==> src/rtl/rotate_seq_ctrl_pkg.sv <==
// rotate_seq_ctrl_pkg
// Shared definitions for the sequential rotate controller: the FSM state
// encoding, the rotate-direction codes and the default word/count widths.
// Ports: none (package).
package rotate_seq_ctrl_pkg;

    localparam int N_DEF = 16;
    localparam int C_DEF = 4;

    localparam logic DIR_RIGHT = 1'b0;
    localparam logic DIR_LEFT  = 1'b1;

    typedef enum logic [1:0] {
        ST_IDLE = 2'b00,
        ST_RUN  = 2'b01,
        ST_DONE = 2'b10
    } state_t;

endpackage

==> src/rtl/rotate_seq_ctrl_if.sv <==
// rotate_seq_ctrl_if
// Request/result handshake bundle between the ALU issue logic (master) and
// the sequential rotate controller (slave).
// Signals:
//   in_valid/in_ready   request handshake
//   in_data [N-1:0]     word to rotate
//   in_cnt  [C-1:0]     rotate amount
//   in_dir              0 = rotate right, 1 = rotate left
//   out_valid/out_ready result handshake
//   out_data [N-1:0]    rotated word
interface rotate_seq_ctrl_if
    import rotate_seq_ctrl_pkg::*;
#(
    parameter int N = N_DEF,
    parameter int C = C_DEF
);

    logic         in_valid;
    logic         in_ready;
    logic [N-1:0] in_data;
    logic [C-1:0] in_cnt;
    logic         in_dir;
    logic         out_valid;
    logic         out_ready;
    logic [N-1:0] out_data;

    modport master (
        output in_valid, in_data, in_cnt, in_dir, out_ready,
        input  in_ready, out_valid, out_data
    );

    modport slave (
        input  in_valid, in_data, in_cnt, in_dir, out_ready,
        output in_ready, out_valid, out_data
    );

endinterface

==> src/rtl/rotate_seq_ctrl_rot_stage.sv <==
// rot_stage
// Single shared rotate stage: rotates data_i right by 2^stage_i positions.
// Purely combinational; whether the stage result is used is decided by the
// controller.
// Ports:
//   data_i  [N-1:0]  word to rotate
//   stage_i [SW-1:0] stage index (0 .. C-1)
//   data_o  [N-1:0]  data_i rotated right by 2^stage_i
module rot_stage #(
    parameter int N  = 16,
    parameter int C  = 4,
    parameter int SW = (C > 1) ? $clog2(C) : 1
) (
    input  logic [N-1:0]  data_i,
    input  logic [SW-1:0] stage_i,
    output logic [N-1:0]  data_o
);

    logic [C-1:0] amt;

    // 2^stage always fits in C bits because stage never exceeds C-1.
    always_comb begin
        amt = {{(C-1){1'b0}}, 1'b1} << stage_i;
    end

    // Output bit i takes input bit (i + amt) mod N, which is a right rotate.
    always_comb begin
        data_o = '0;
        for (int i = 0; i < N; i++) begin
            data_o[i] = data_i[(i + int'(amt)) % N];
        end
    end

endmodule

==> src/rtl/rotate_seq_ctrl.sv <==
// rotate_seq_ctrl
// Multi-cycle rotate controller. A request is latched in IDLE, then one
// count bit is applied per cycle (MSB first) through a single shared
// rot_stage, and the result is offered with a valid/ready handshake.
// Left rotates are converted at accept time into the equivalent right
// rotate by (N - cnt) mod N, so the datapath only ever rotates right.
// Ports:
//   clk    system clock, rising edge
//   rst_n  asynchronous active-low reset
//   bus    rotate_seq_ctrl_if.slave (request and result handshakes)
//   busy   high while in RUN or DONE
// Configuration:
//   ROT_SKIP_ZERO_EN  when defined, RUN visits only stages whose count bit
//                     is set, and a zero count goes straight to DONE.
//                     Results are identical; only latency changes.
module rotate_seq_ctrl
    import rotate_seq_ctrl_pkg::*;
#(
    parameter int N = N_DEF,
    parameter int C = C_DEF
) (
    input  logic                  clk,
    input  logic                  rst_n,
    rotate_seq_ctrl_if.slave      bus,
    output logic                  busy
);

    localparam int SW = (C > 1) ? $clog2(C) : 1;

    state_t        state_q, state_d;
    logic [N-1:0]  acc_q,   acc_d;
    logic [C-1:0]  cnt_q,   cnt_d;
    logic [SW-1:0] stage_q, stage_d;
    logic [N-1:0]  out_q,   out_d;

    logic [N-1:0]  stage_data;
    logic [C-1:0]  eff_cnt;

    rot_stage #(
        .N  (N),
        .C  (C),
        .SW (SW)
    ) u_rot_stage (
        .data_i  (acc_q),
        .stage_i (stage_q),
        .data_o  (stage_data)
    );

    // Left by k equals right by (N - k) mod N; with N = 2^C that is just
    // the C-bit two's complement negation of the count.
    always_comb begin
        eff_cnt = (bus.in_dir == DIR_LEFT) ? ({C{1'b0}} - bus.in_cnt) : bus.in_cnt;
    end

`ifdef ROT_SKIP_ZERO_EN
    logic [SW:0] nxt_stage;

    // Returns {found, index} of the highest set bit of bits below index lim.
    function automatic logic [SW:0] highest_set_below(input logic [C-1:0] bits,
                                                      input int           lim);
        logic [SW:0] res;
        res = '0;
        for (int i = 0; i < C; i++) begin
            if (i < lim && bits[i]) begin
                res = {1'b1, SW'(i)};
            end
        end
        return res;
    endfunction
`endif

    always_ff @(posedge clk or negedge rst_n) begin
        if (!rst_n) begin
            state_q <= ST_IDLE;
            acc_q   <= '0;
            cnt_q   <= '0;
            stage_q <= '0;
            out_q   <= '0;
        end else begin
            state_q <= state_d;
            acc_q   <= acc_d;
            cnt_q   <= cnt_d;
            stage_q <= stage_d;
            out_q   <= out_d;
        end
    end

    // out_d is only loaded on the transition into DONE, so the result
    // register holds its last value through DONE and the following IDLE.
    always_comb begin
        state_d = state_q;
        acc_d   = acc_q;
        cnt_d   = cnt_q;
        stage_d = stage_q;
        out_d   = out_q;
`ifdef ROT_SKIP_ZERO_EN
        nxt_stage = '0;
`endif

        case (state_q)
            ST_IDLE: begin
                if (bus.in_valid) begin
                    acc_d = bus.in_data;
                    cnt_d = eff_cnt;
`ifdef ROT_SKIP_ZERO_EN
                    nxt_stage = highest_set_below(eff_cnt, C);
                    if (nxt_stage[SW]) begin
                        stage_d = nxt_stage[SW-1:0];
                        state_d = ST_RUN;
                    end else begin
                        stage_d = '0;
                        out_d   = bus.in_data;
                        state_d = ST_DONE;
                    end
`else
                    stage_d = SW'(C - 1);
                    state_d = ST_RUN;
`endif
                end
            end

            ST_RUN: begin
                if (cnt_q[stage_q]) begin
                    acc_d = stage_data;
                end
`ifdef ROT_SKIP_ZERO_EN
                nxt_stage = highest_set_below(cnt_q, int'(stage_q));
                if (nxt_stage[SW]) begin
                    stage_d = nxt_stage[SW-1:0];
                end else begin
                    out_d   = acc_d;
                    state_d = ST_DONE;
                end
`else
                if (stage_q == '0) begin
                    out_d   = acc_d;
                    state_d = ST_DONE;
                end else begin
                    stage_d = stage_q - SW'(1);
                end
`endif
            end

            ST_DONE: begin
                if (bus.out_ready) begin
                    state_d = ST_IDLE;
                end
            end

            default: begin
                state_d = ST_IDLE;
            end
        endcase
    end

    // All handshake outputs decode straight from the state register, so an
    // asynchronous reset drops out_valid immediately.
    assign bus.in_ready  = (state_q == ST_IDLE);
    assign bus.out_valid = (state_q == ST_DONE);
    assign bus.out_data  = out_q;
    assign busy          = (state_q != ST_IDLE);

endmodule

==> src/flat_wrapper.sv <==
// flat-port wrapper written by rule: the top's interface ports become plain ports
module rotate_seq_ctrl_flat import rotate_seq_ctrl_pkg::*;
#(
    parameter int N = N_DEF,
    parameter int C = C_DEF
)
  (clk, rst_n, busy, bus_in_valid, bus_in_data, bus_in_cnt, bus_in_dir, bus_out_ready, bus_in_ready, bus_out_valid, bus_out_data);
  rotate_seq_ctrl_if #(.N(N), .C(C)) bus_i ();
  input  logic clk;
  input  logic rst_n;
  output logic busy;
  input wire logic [$bits(bus_i.in_valid)-1:0] bus_in_valid;
  input wire logic [$bits(bus_i.in_data)-1:0] bus_in_data;
  input wire logic [$bits(bus_i.in_cnt)-1:0] bus_in_cnt;
  input wire logic [$bits(bus_i.in_dir)-1:0] bus_in_dir;
  input wire logic [$bits(bus_i.out_ready)-1:0] bus_out_ready;
  output wire logic [$bits(bus_i.in_ready)-1:0] bus_in_ready;
  output wire logic [$bits(bus_i.out_valid)-1:0] bus_out_valid;
  output wire logic [$bits(bus_i.out_data)-1:0] bus_out_data;
  assign bus_i.in_valid = bus_in_valid;
  assign bus_i.in_data = bus_in_data;
  assign bus_i.in_cnt = bus_in_cnt;
  assign bus_i.in_dir = bus_in_dir;
  assign bus_i.out_ready = bus_out_ready;
  assign bus_in_ready = bus_i.in_ready;
  assign bus_out_valid = bus_i.out_valid;
  assign bus_out_data = bus_i.out_data;
  rotate_seq_ctrl #(.N(N), .C(C)) u_core (.clk(clk), .rst_n(rst_n), .bus(bus_i), .busy(busy));
endmodule
==> config.mk <==
export PLATFORM = ihp-sg13g2
export DESIGN_NAME = rotate_seq_ctrl_flat
export DESIGN_NICKNAME = d
export VERILOG_FILES = /design/src/rtl/rotate_seq_ctrl_pkg.sv /design/src/rtl/rotate_seq_ctrl_if.sv /design/src/rtl/rotate_seq_ctrl_rot_stage.sv /design/src/rtl/rotate_seq_ctrl.sv /design/src/flat_wrapper.sv
export SDC_FILE = /design/constraint.sdc
export NUM_CORES = 1
export LEC_CHECK = 0
export ABC_AREA = 1
export CORE_ASPECT_RATIO = 0.9
export CORE_MARGIN = 20
export CORE_UTILIZATION = 65
export CTS_CLUSTER_DIAMETER = 120
export DETAILED_ROUTE_END_ITERATION = 10
export DONT_BUFFER_PORTS = 1
export HOLD_SLACK_MARGIN = 0.1
export PLACE_DENSITY = 0.9
export SLEW_MARGIN = 25
export SYNTH_ARGS = -nofsm -noshare
export SYNTH_HDL_FRONTEND = slang
export SYNTH_SLANG_ARGS = --single-unit
export TNS_END_PERCENT = 1
==> constraint.sdc <==
create_clock -name clk -period 2.1 [get_ports clk]
set_input_delay 0.42 -clock clk [delete_from_list [all_inputs] [get_ports clk]]
set_output_delay 0.42 -clock clk [all_outputs]
set_load 0.03 [all_outputs]
==> summary.txt, run 1 <==
Run status
  • Status: finished clean

STA
  • RSZ-0062 raised after global routing: no
  • Slew @ Worst Pin: 0.317 ns
  • Max-slew violation count: 0
  • TNS Setup: 0 ns
  • Max Clk Rate: 0.649 GHz
  • Slew HR: 87.4%
  • Clk_skew: 0.00450 ns
  • Final setup viols: 0
  • Max-fanout violation count: 0
  • Fin crit period: 1.54 ns
  • Tcrit/Tclk final: 73.4%
  • Final Hold Fails: 0

Synthesis
  • Synth top area cells: dfrbpq_1, nand2_1, nand3_1
  • Cell area after synthesis: 4620 µm²
  • Seq/Total Area, Yosys: 42.5%
  • Post-synth top area share: 42.5%
  • Simple-Gate Fraction of Synth Area: 35.5%
  • Synth Area per Inst: 12.9 µm²
  • Mapped Nets: 383
  • Xor/xnor share of the synthesized area: 0.314%
  • Post-synthesis mux area share: 0.393%
  • Main combinational cell family by area after synthesis: simple AND/OR/NAND/NOR gates
  • Post-synthesis compound-gate area fraction: 13.6%
  • Mapped Cells: 358
  • Cell taking the most area after synthesis: dfrbpq_1
  • Synth Register Bits: 40
  • Post-synth cell types: 24
  • Synth Warn #: 1

Critical path
  • CP Data Required Time: 2.22 ns
  • Critical path class: flop to flop
  • Setup crit start kind: flop
  • Worst Path Arrival: 1.66 ns
  • Peak fanout along the critical path: 8
  • Worst setup EP type: flop

GRT
  • Gr ovfl total: 0
  • Vias in the first global route: 2436
  • GR Util All Layers: 8.67%
  • Antenna violations before repair: 0
  • Maximum number of pins on one net before global-route repair: 41
  • First-pass GRT wire length: 14900 µm

Die
  • Starting Density: 69.1%
  • Chip height: 120 µm
  • Die area: 15500 µm²
  • N_taps: 0
  • Chip width: 129 µm
  • # IOs: 44
  • Row count: 20
  • Core region area: 6680 µm²

Route
  • Via count: 2424
  • DR WL/cell: 24.5 µm
  • 1st-iter DRT viols: 140
  • Final WL: 9220 µm
  • Number of antenna-violating nets in the routed design: 0
  • DRC viols: 0
  • Via density: 6.43
  • Drt first pass iters: 5

Clocking
  • CTS Buffer Depth: 2
  • Post CTS Setup Buffer Count: 0
  • CTS tree: done
  • Clock Tree Root: buf_4
  • Clock latency on the worst-skew pair: 0.23 ns
  • Clock Sinks: 40
  • H-tree levels: 3
  • Hold buffers post-CTS: 0
  • Clock-pin slew on the worst setup and hold paths: 0.04 ns
  • Cts bufs inserted: 9
  • Post_cts resized: 0

Hold path
  • Worst Hold Class: input port to asynchronous set/reset pin

Final layout
  • # diodes: 0
  • Area growth syn-to-layout: 3.14%
  • Most common cell after layout, fill and taps aside: nand2_1
  • Fraction of layout cells with a size suffix above 1: 5.84%
  • Layout Nets: 404
  • Commonest non-fill, non-tap cells in the layout: nand2_1, dfrbpq_1, nor2_1, o21ai_1, nand3_1

Place
  • Detailed placer's ending HPWL: 7290 µm
  • Routability Congestion: 0.552
  • Buffers on Ports: 0

Run
  • Max cap viols: 0
per-layer routing:
| metal | GRT usage (%) | wire length, µm |
|---|---|---|
| Metal4 | 0.825 | 794 |
| Metal3 | 14.0 | 4310 |
| Metal5 | 0 | 12 |
| Metal2 | 20.7 | 4110 |
stage by stage:
stage	hold slack, ns	cell area, µm²	utilization, %	cells	setup slack, ns
floorplan	0.277	4620	-	358	0.783
global placement	0.292	4630	69.3	368	0.655
detailed placement	0.297	4630	69.3	368	0.603
CTS	0.297	4760	71.3	377	0.593
global route	0.279	4760	71.3	377	0.412
finish	0.291	4760	71.3	377	0.559
final timing paths:
path | depth (start not counted) | endpoint | from | slack, ns
worst max register to register | 13 | u_core.acc_q[14] | u_core.stage_q[0] | 0.56
worst max-delay path | 13 | u_core.acc_q[14] | u_core.stage_q[0] | 0.56
worst min register to register | 2 | u_core.cnt_q[1] | u_core.cnt_q[1] | 0.31
max in group asynchronous | 0 | u_core.bus.out_data[8] | rst_n | 1.78
worst min-delay path | 0 | u_core.bus.out_data[10] | rst_n | 0.29
min in group clk | 2 | u_core.cnt_q[1] | u_core.cnt_q[1] | 0.31
cell usage after synthesis:
cell / number
a21oi_1: 27
a21oi_2: 1
a22oi_1: 8
and2_1: 4
buf_1: 7
buf_2: 5
buf_8: 3
dfrbpq_1: 40
inv_1: 26
inv_2: 1
inv_4: 2
inv_8: 1
mux2_1: 1
nand2_1: 91
nand2_2: 2
nand2b_1: 19
nand3_1: 31
nand3b_1: 1
nor2_1: 35
nor2_2: 6
nor2b_1: 12
nor3_1: 3
o21ai_1: 31
xor2_1: 1
kinds of logic after synthesis:
family                 after synthesis
buffers and inverters               45
flip-flops                          40
XOR/XNOR                             1
AND/OR/NAND/NOR                    204
multiplexers                         1
AO/OA/AOI/OAI                       67
critical path, cell delays in order, from the launching register on:
cell and delay [ns]:
dfrbpq_1 0.27, buf_1 0.18, nand2_2 0.10, inv_1 0.15, nand2_1 0.09, nand2_2 0.04
nor2_2 0.08, buf_1 0.18, nor2b_1 0.09, nand2_1 0.06, nand2_1 0.06, nand2_1 0.05
nand2_1 0.04, nand2_1 0.04
sequential cells by signal (all words and copies together) (netlist names):
register,flops
u_core.acc_q,16
u_core.bus.out_data,16
u_core.cnt_q,4
u_core.stage_q,2
u_core.state_q,2
cell type report:
cell class              count  area (µm²)
clock buffers               9         131
inverters                  30         189
flip-flops and latches     40        1960
repair buffers             25         181
fillers                   346        1920
multi-input cells         273        2300
Power of run 1 is left out: the tool's default activity adds up to more than one toggle a clock period on the data nets, which glitch-free logic cannot reach.
==> inputs of run 2 (changes only) <==
--- a/config.mk
+++ b/config.mk
@@ -8,12 +8,12 @@
 export ABC_AREA = 1
 export CORE_ASPECT_RATIO = 0.9
 export CORE_MARGIN = 20
-export CORE_UTILIZATION = 65
+export CORE_UTILIZATION = 63
 export CTS_CLUSTER_DIAMETER = 120
 export DETAILED_ROUTE_END_ITERATION = 10
 export DONT_BUFFER_PORTS = 1
 export HOLD_SLACK_MARGIN = 0.1
-export PLACE_DENSITY = 0.9
+export PLACE_DENSITY = 0.88
 export SLEW_MARGIN = 25
 export SYNTH_ARGS = -nofsm -noshare
 export SYNTH_HDL_FRONTEND = slang
==> constraint.sdc (replaced) <==
create_clock -name clk -period 1.6 [get_ports clk]
set_input_delay 0.32 -clock clk [delete_from_list [all_inputs] [get_ports clk]]
set_output_delay 0.32 -clock clk [all_outputs]
set_load 0.03 [all_outputs]
==> run 2 against run 1 <==
Effect of this change: die area grew 2.1%; sequential share of layout area shrank 0.19 points; worst setup slack lost 0.44 ns; via count is essentially flat; critical path type unchanged; clock skew is essentially flat.
==> summary.txt, run 2 (synthesized netlist as in run 1, its figures left out) <==
Route
  • WL Metal2: 4520 µm
  • Final WL: 9330 µm
  • 1st-iter DRT viols: 162
  • Drt first pass iters: 4
  • DRC viols: 0
  • Via density: 6.38
  • Metal4 wire length: 461 µm
  • DR WL/cell: 24.6 µm
  • Routed Metal3 length: 4290 µm
  • Via count: 2426
  • Number of antenna-violating nets in the routed design: 0

STA
  • Max Clk Rate: 0.677 GHz
  • Max-fanout violation count: 0
  • Clk_skew: 0.00426 ns
  • Max-slew violation count: 0
  • Slew HR: 87.3%
  • Slew @ Worst Pin: 0.319 ns
  • Tcrit/Tclk final: 92.3%
  • Fin crit period: 1.48 ns
  • Final Hold Fails: 0
  • RSZ-0062 raised after global routing: no
  • TNS Setup: 0 ns
  • Final setup viols: 0

Die
  • # IOs: 44
  • Starting Density: 68.0%
  • Die area: 15800 µm²
  • Core region area: 6790 µm²
  • Chip width: 130 µm
  • Row count: 20
  • N_taps: 0
  • Chip height: 121 µm

Clocking
  • Clock Sinks: 40
  • Clock-pin slew on the worst setup and hold paths: 0.04 ns
  • Clock Tree Root: buf_4
  • Hold buffers post-CTS: 0
  • Clock latency on the worst-skew pair: 0.23 ns
  • Cts bufs inserted: 9
  • CTS tree: done
  • H-tree levels: 3
  • Post_cts resized: 0
  • Post CTS Setup Buffer Count: 0
  • CTS Buffer Depth: 2

Final layout
  • Layout Nets: 407
  • Final core occ: 70.5%
  • Area growth syn-to-layout: 3.62%
  • Fraction of layout cells with a size suffix above 1: 5.79%
  • Non-filler cells, final: 380
  • Multi-input combinational cell area: 2300 µm²
  • Register area: 1960 µm²
  • Most common cell after layout, fill and taps aside: nand2_1
  • Commonest non-fill, non-tap cells in the layout: nand2_1, dfrbpq_1, nor2_1, o21ai_1, nand3_1
  • # diodes: 0
  • Fillers: 336

Critical path
  • Worst Path Arrival: 1.59 ns
  • Peak fanout along the critical path: 8
  • R2R cell count: 11
  • CP max stage delay: 0.33 ns
  • CP Depth: 11
  • Worst setup EP type: flop
  • Critical path class: flop to flop
  • CP top delay family: simple AND/OR/NAND/NOR gates
  • Crit path buf inv count: 3
  • Slowest cell on the critical path: dfrbpq_1
  • Most used cell, CP: nand2_1
  • CP Data Required Time: 1.71 ns
  • Cells along the critical path: nand2_2 -> inv_1 -> nand2_1 -> nand2_2 -> nor2_2 -> inv_4 -> buf_1 -> nor2_1 -> nand3b_1 -> nand2_1 -> nand2_1
  • Setup crit start kind: flop

GRT
  • GR Util All Layers: 8.53%
  • Gr ovfl total: 0
  • Antenna violations before repair: 0
  • First-pass GRT wire length: 14900 µm
  • Maximum number of pins on one net before global-route repair: 41
  • Vias in the first global route: 2348

Run
  • Max cap viols: 0

Place
  • Buffers on Ports: 0
  • Routability Congestion: 0.548
  • Cells after DPL: 371
  • Detailed placer's ending HPWL: 7440 µm

Run status
  • Status: finished clean

Hold path
  • Worst Hold Class: input port to asynchronous set/reset pin
-- run 2: cell count changes in the layout (fill, tap and decap cells not counted) --
cell | before | now
buf_1 | 25 | 28
-- run 2: layer usage --
layer / vias up / global-route usage [%] / share of wire, %
Metal1: 1234 / - / -
Metal2: 1105 / 20.6 / 48
Metal3: 83 / 14.2 / 46
Metal4: 4 / 0.343 / 4.9
Metal5: - / 0 / 0.57
-- run 2: cell type report --
| cell class | instances | share of cell area [%] |
|---|---|---|
| clock buffer | 9 | 2.73 |
| multi-input combinational | 273 | 48.1 |
| sequential | 40 | 41.0 |
| inverter | 30 | 3.95 |
| timing repair buffer | 28 | 4.25 |
-- run 2: final timing paths --
| kind | slack (ns) | start | end |
|---|---|---|---|
| hold / removal | 0.19 | rst_n | u_core.bus.out_data[10] |
| max in group asynchronous | 1.38 | rst_n | u_core.bus.out_data[0] |
| setup reg to reg | 0.12 | u_core.stage_q[1] | u_core.acc_q[10] |
| hold reg to reg | 0.32 | u_core.cnt_q[2] | u_core.cnt_q[2] |
| min in group clk | 0.22 | bus_in_cnt[0] | u_core.cnt_q[0] |
| setup / recovery | 0.12 | u_core.stage_q[1] | u_core.acc_q[10] |
-- run 2: stage by stage --
| stage | setup slack, ns | instance area (µm²) | hold WS [ns] |
|---|---|---|---|
| after floorplan | 0.283 | 4620 | 0.277 |
| after global placement | 0.240 | 4650 | 0.294 |
| after detailed placement | 0.178 | 4650 | 0.311 |
| after CTS | 0.164 | 4780 | 0.190 |
| after global routing | 0.0436 | 4780 | 0.173 |
| final | 0.124 | 4780 | 0.189 |
Power of run 2 is left out for the same reason.
==> inputs of run 3 (changes only) <==
--- a/config.mk
+++ b/config.mk
@@ -13,9 +13,10 @@
 export DETAILED_ROUTE_END_ITERATION = 10
 export DONT_BUFFER_PORTS = 1
 export HOLD_SLACK_MARGIN = 0.1
-export PLACE_DENSITY = 0.88
+export PLACE_DENSITY = 0.87
 export SLEW_MARGIN = 25
 export SYNTH_ARGS = -nofsm -noshare
 export SYNTH_HDL_FRONTEND = slang
+export SYNTH_HIERARCHICAL = 1
 export SYNTH_SLANG_ARGS = --single-unit
 export TNS_END_PERCENT = 1
==> run 3 against run 2 <==
Effect of this change: critical path depth down 1; synthesized cell count up 7.8%; wire length up 4.6%; cell area up 7.2%; register-to-register slack better by 0.02 ns; fmax up 1.4%; cell count up 7.4%; non-clock buffer count up 1; worst setup slack better by 0.021 ns; first-iteration DRC count up 28%; synthesized area up 7.7%; flip-flop and latch count unchanged.
==> summary.txt, run 3 <==
Die
  • N_taps: 0
  • Row count: 21
  • Die area: 16600 µm²
  • Core region area: 7390 µm²
  • Chip width: 134 µm
  • # IOs: 44
  • Starting Density: 67.3%
  • Chip height: 124 µm

Synthesis
  • Seq/Total Area, Yosys: 39.4%
  • Post-synth top flop: dfrbpq_1
  • Mapped Nets: 411
  • Mapped Cells: 386
  • Synth Area per Inst: 12.9 µm²
  • Synth Register Bits: 40
  • Synth top area cells: dfrbpq_1, nand2_1, nand3_1
  • Cell taking the most area after synthesis: dfrbpq_1
  • Post-synth cell types: 25
  • Post-synth top area share: 39.4%
  • Synth Warn #: 5
  • Post-synth top cells: nand2_1, nand3_1, dfrbpq_1, inv_1, a21oi_1
  • Most common cell in the netlist: nand2_1
  • Cell area after synthesis: 4970 µm²

Clocking
  • Clock latency on the worst-skew pair: 0.23 ns
  • Clock-pin slew on the worst setup and hold paths: 0.05 ns
  • H-tree levels: 3
  • CTS Buffer Depth: 2
  • Cts bufs inserted: 9
  • Post CTS Setup Buffer Count: 0
  • Post_cts resized: 0
  • Hold buffers post-CTS: 0
  • Clock Sinks: 40
  • Clock Tree Root: buf_4
  • CTS tree: done

GRT
  • GR Util All Layers: 8.23%
  • Antenna violations before repair: 0
  • Maximum number of pins on one net before global-route repair: 41
  • Gr ovfl total: 0
  • Vias in the first global route: 2541
  • First-pass GRT wire length: 15400 µm

Final layout
  • Most common cell after layout, fill and taps aside: nand2_1
  • Multi-input combinational cell area: 2520 µm²
  • # diodes: 0
  • Final core occ: 69.4%
  • Fillers: 376
  • Commonest non-fill, non-tap cells in the layout: nand2_1, nand3_1, dfrbpq_1, inv_1, a21oi_1
  • Non-filler cells, final: 408
  • Fraction of layout cells with a size suffix above 1: 13.5%
  • Layout Nets: 435
  • Area growth syn-to-layout: 3.14%
  • Register area: 1960 µm²

STA
  • TNS Setup: 0 ns
  • Slew @ Worst Pin: 0.403 ns
  • Final setup viols: 0
  • Slew HR: 83.9%
  • Fin crit period: 1.46 ns
  • Max Clk Rate: 0.687 GHz
  • Clk_skew: 0.0145 ns
  • Max-fanout violation count: 0
  • Max-slew violation count: 0
  • RSZ-0062 raised after global routing: no
  • Final Hold Fails: 0
  • Final hold slack: 0.189 ns
  • Tcrit/Tclk final: 91.0%

Route
  • 1st-iter DRT viols: 208
  • Final WL: 9760 µm
  • DR WL/cell: 23.9 µm
  • Metal4 wire length: 591 µm
  • WL Metal2: 4350 µm
  • Via count: 2601
  • Via density: 6.38
  • Drt first pass iters: 4
  • Max layer used: Metal5
  • Number of antenna-violating nets in the routed design: 0
  • Routed Metal3 length: 4770 µm
  • DRC viols: 0

Hold path
  • Worst Hold Class: input port to asynchronous set/reset pin

Critical path
  • R2R cell count: 10
  • Setup crit start kind: flop
  • Peak fanout along the critical path: 8
  • Worst flop-to-flop path endpoint: u_core/acc_q[0]
  • Worst r2r src: u_core/stage_q[0]
  • R2r setup slk: 0.14 ns
  • Worst Path Arrival: 1.56 ns
  • Cells along the critical path: buf_1 -> buf_1 -> nor2_2 -> buf_1 -> a22oi_1 -> nand2b_1 -> nand2_1 -> nand3_1 -> nand2_1 -> nand2_1
  • CP Data Required Time: 1.70 ns
  • CP max stage delay: 0.22 ns
  • Critical path class: flop to flop
  • Worst setup EP type: flop
  • Slowest cell on the critical path: dfrbpq_1

Place
  • Detailed placer's ending HPWL: 7660 µm
  • Routability Congestion: 0.506
  • Buffers on Ports: 0
  • Cells after DPL: 399

Run status
  • Status: finished clean

Run
  • Max cap viols: 0
[run 3: cell types whose count changed in the layout (fill, tap and decap cells not counted), sizes merged, moves of 12 or more]
cell / previous run / this run
a21oi: 28 / 44
o21ai: 31 / 13
nand2b: 19 / 5
and2: 4 / 16
nand3: 31 / 44
nand2: 93 / 116
inv: 30 / 42
[run 3: how the worst max path moves through the flow]
stage / startpoint / end / slack [ns] / cells after the start
3_5_place_dp: u_core/stage_q[0] / u_core/acc_q[0] / 0.20 / 10
2_1_floorplan: u_core/stage_q[0] / u_core/bus.out_data[10] / 0.52 / 9
4_1_cts: u_core/stage_q[0] / u_core/acc_q[0] / 0.18 / 10
6_report: u_core/stage_q[0] / u_core/acc_q[0] / 0.14 / 10
5_1_grt: u_core/stage_q[0] / u_core/acc_q[0] / 0.05 / 10
3_3_place_gp: u_core/stage_q[0] / u_core/acc_q[0] / 0.26 / 10
[run 3: worst max-delay path, delay by kind of cell, from the launching register on]
family	cells	cell delay (ns)
buf+inv	3	0.54
simple gates	6	0.48
flops	1	0.22
compound gates	1	0.11
[run 3: layout make-up]
| class | count | share of cell area (%) |
|---|---|---|
| sequential | 40 | 38.2 |
| clock buffer | 9 | 2.55 |
| timing repair buffer | 29 | 4.99 |
| multi-input combinational | 288 | 49.1 |
| inverter | 42 | 5.20 |
[run 3: kinds of logic after synthesis]
kind of cell / count (synthesis) / synth area share [%]
buffers and inverters: 58 / 10.0
XOR/XNOR: 2 / 0.584
flip-flops: 40 / 39.4
AND/OR/NAND/NOR: 221 / 36.4
AO/OA/AOI/OAI: 65 / 13.6
[run 3: metal layers]
metal   track usage, %  up-vias
Metal4               0        7
Metal1               -     1315
Metal3            14.3      137
Metal2            19.1     1142
Metal5               0        -
[run 3: per-stage QoR]
step / worst slack, ns / instance area, µm²
after global routing: 0.0513 / 5130
after floorplan: 0.524 / 4970
after detailed placement: 0.202 / 5000
final: 0.144 / 5130
after global placement: 0.261 / 5000
after CTS: 0.181 / 5130
Power of run 3 is left out for the same reason.
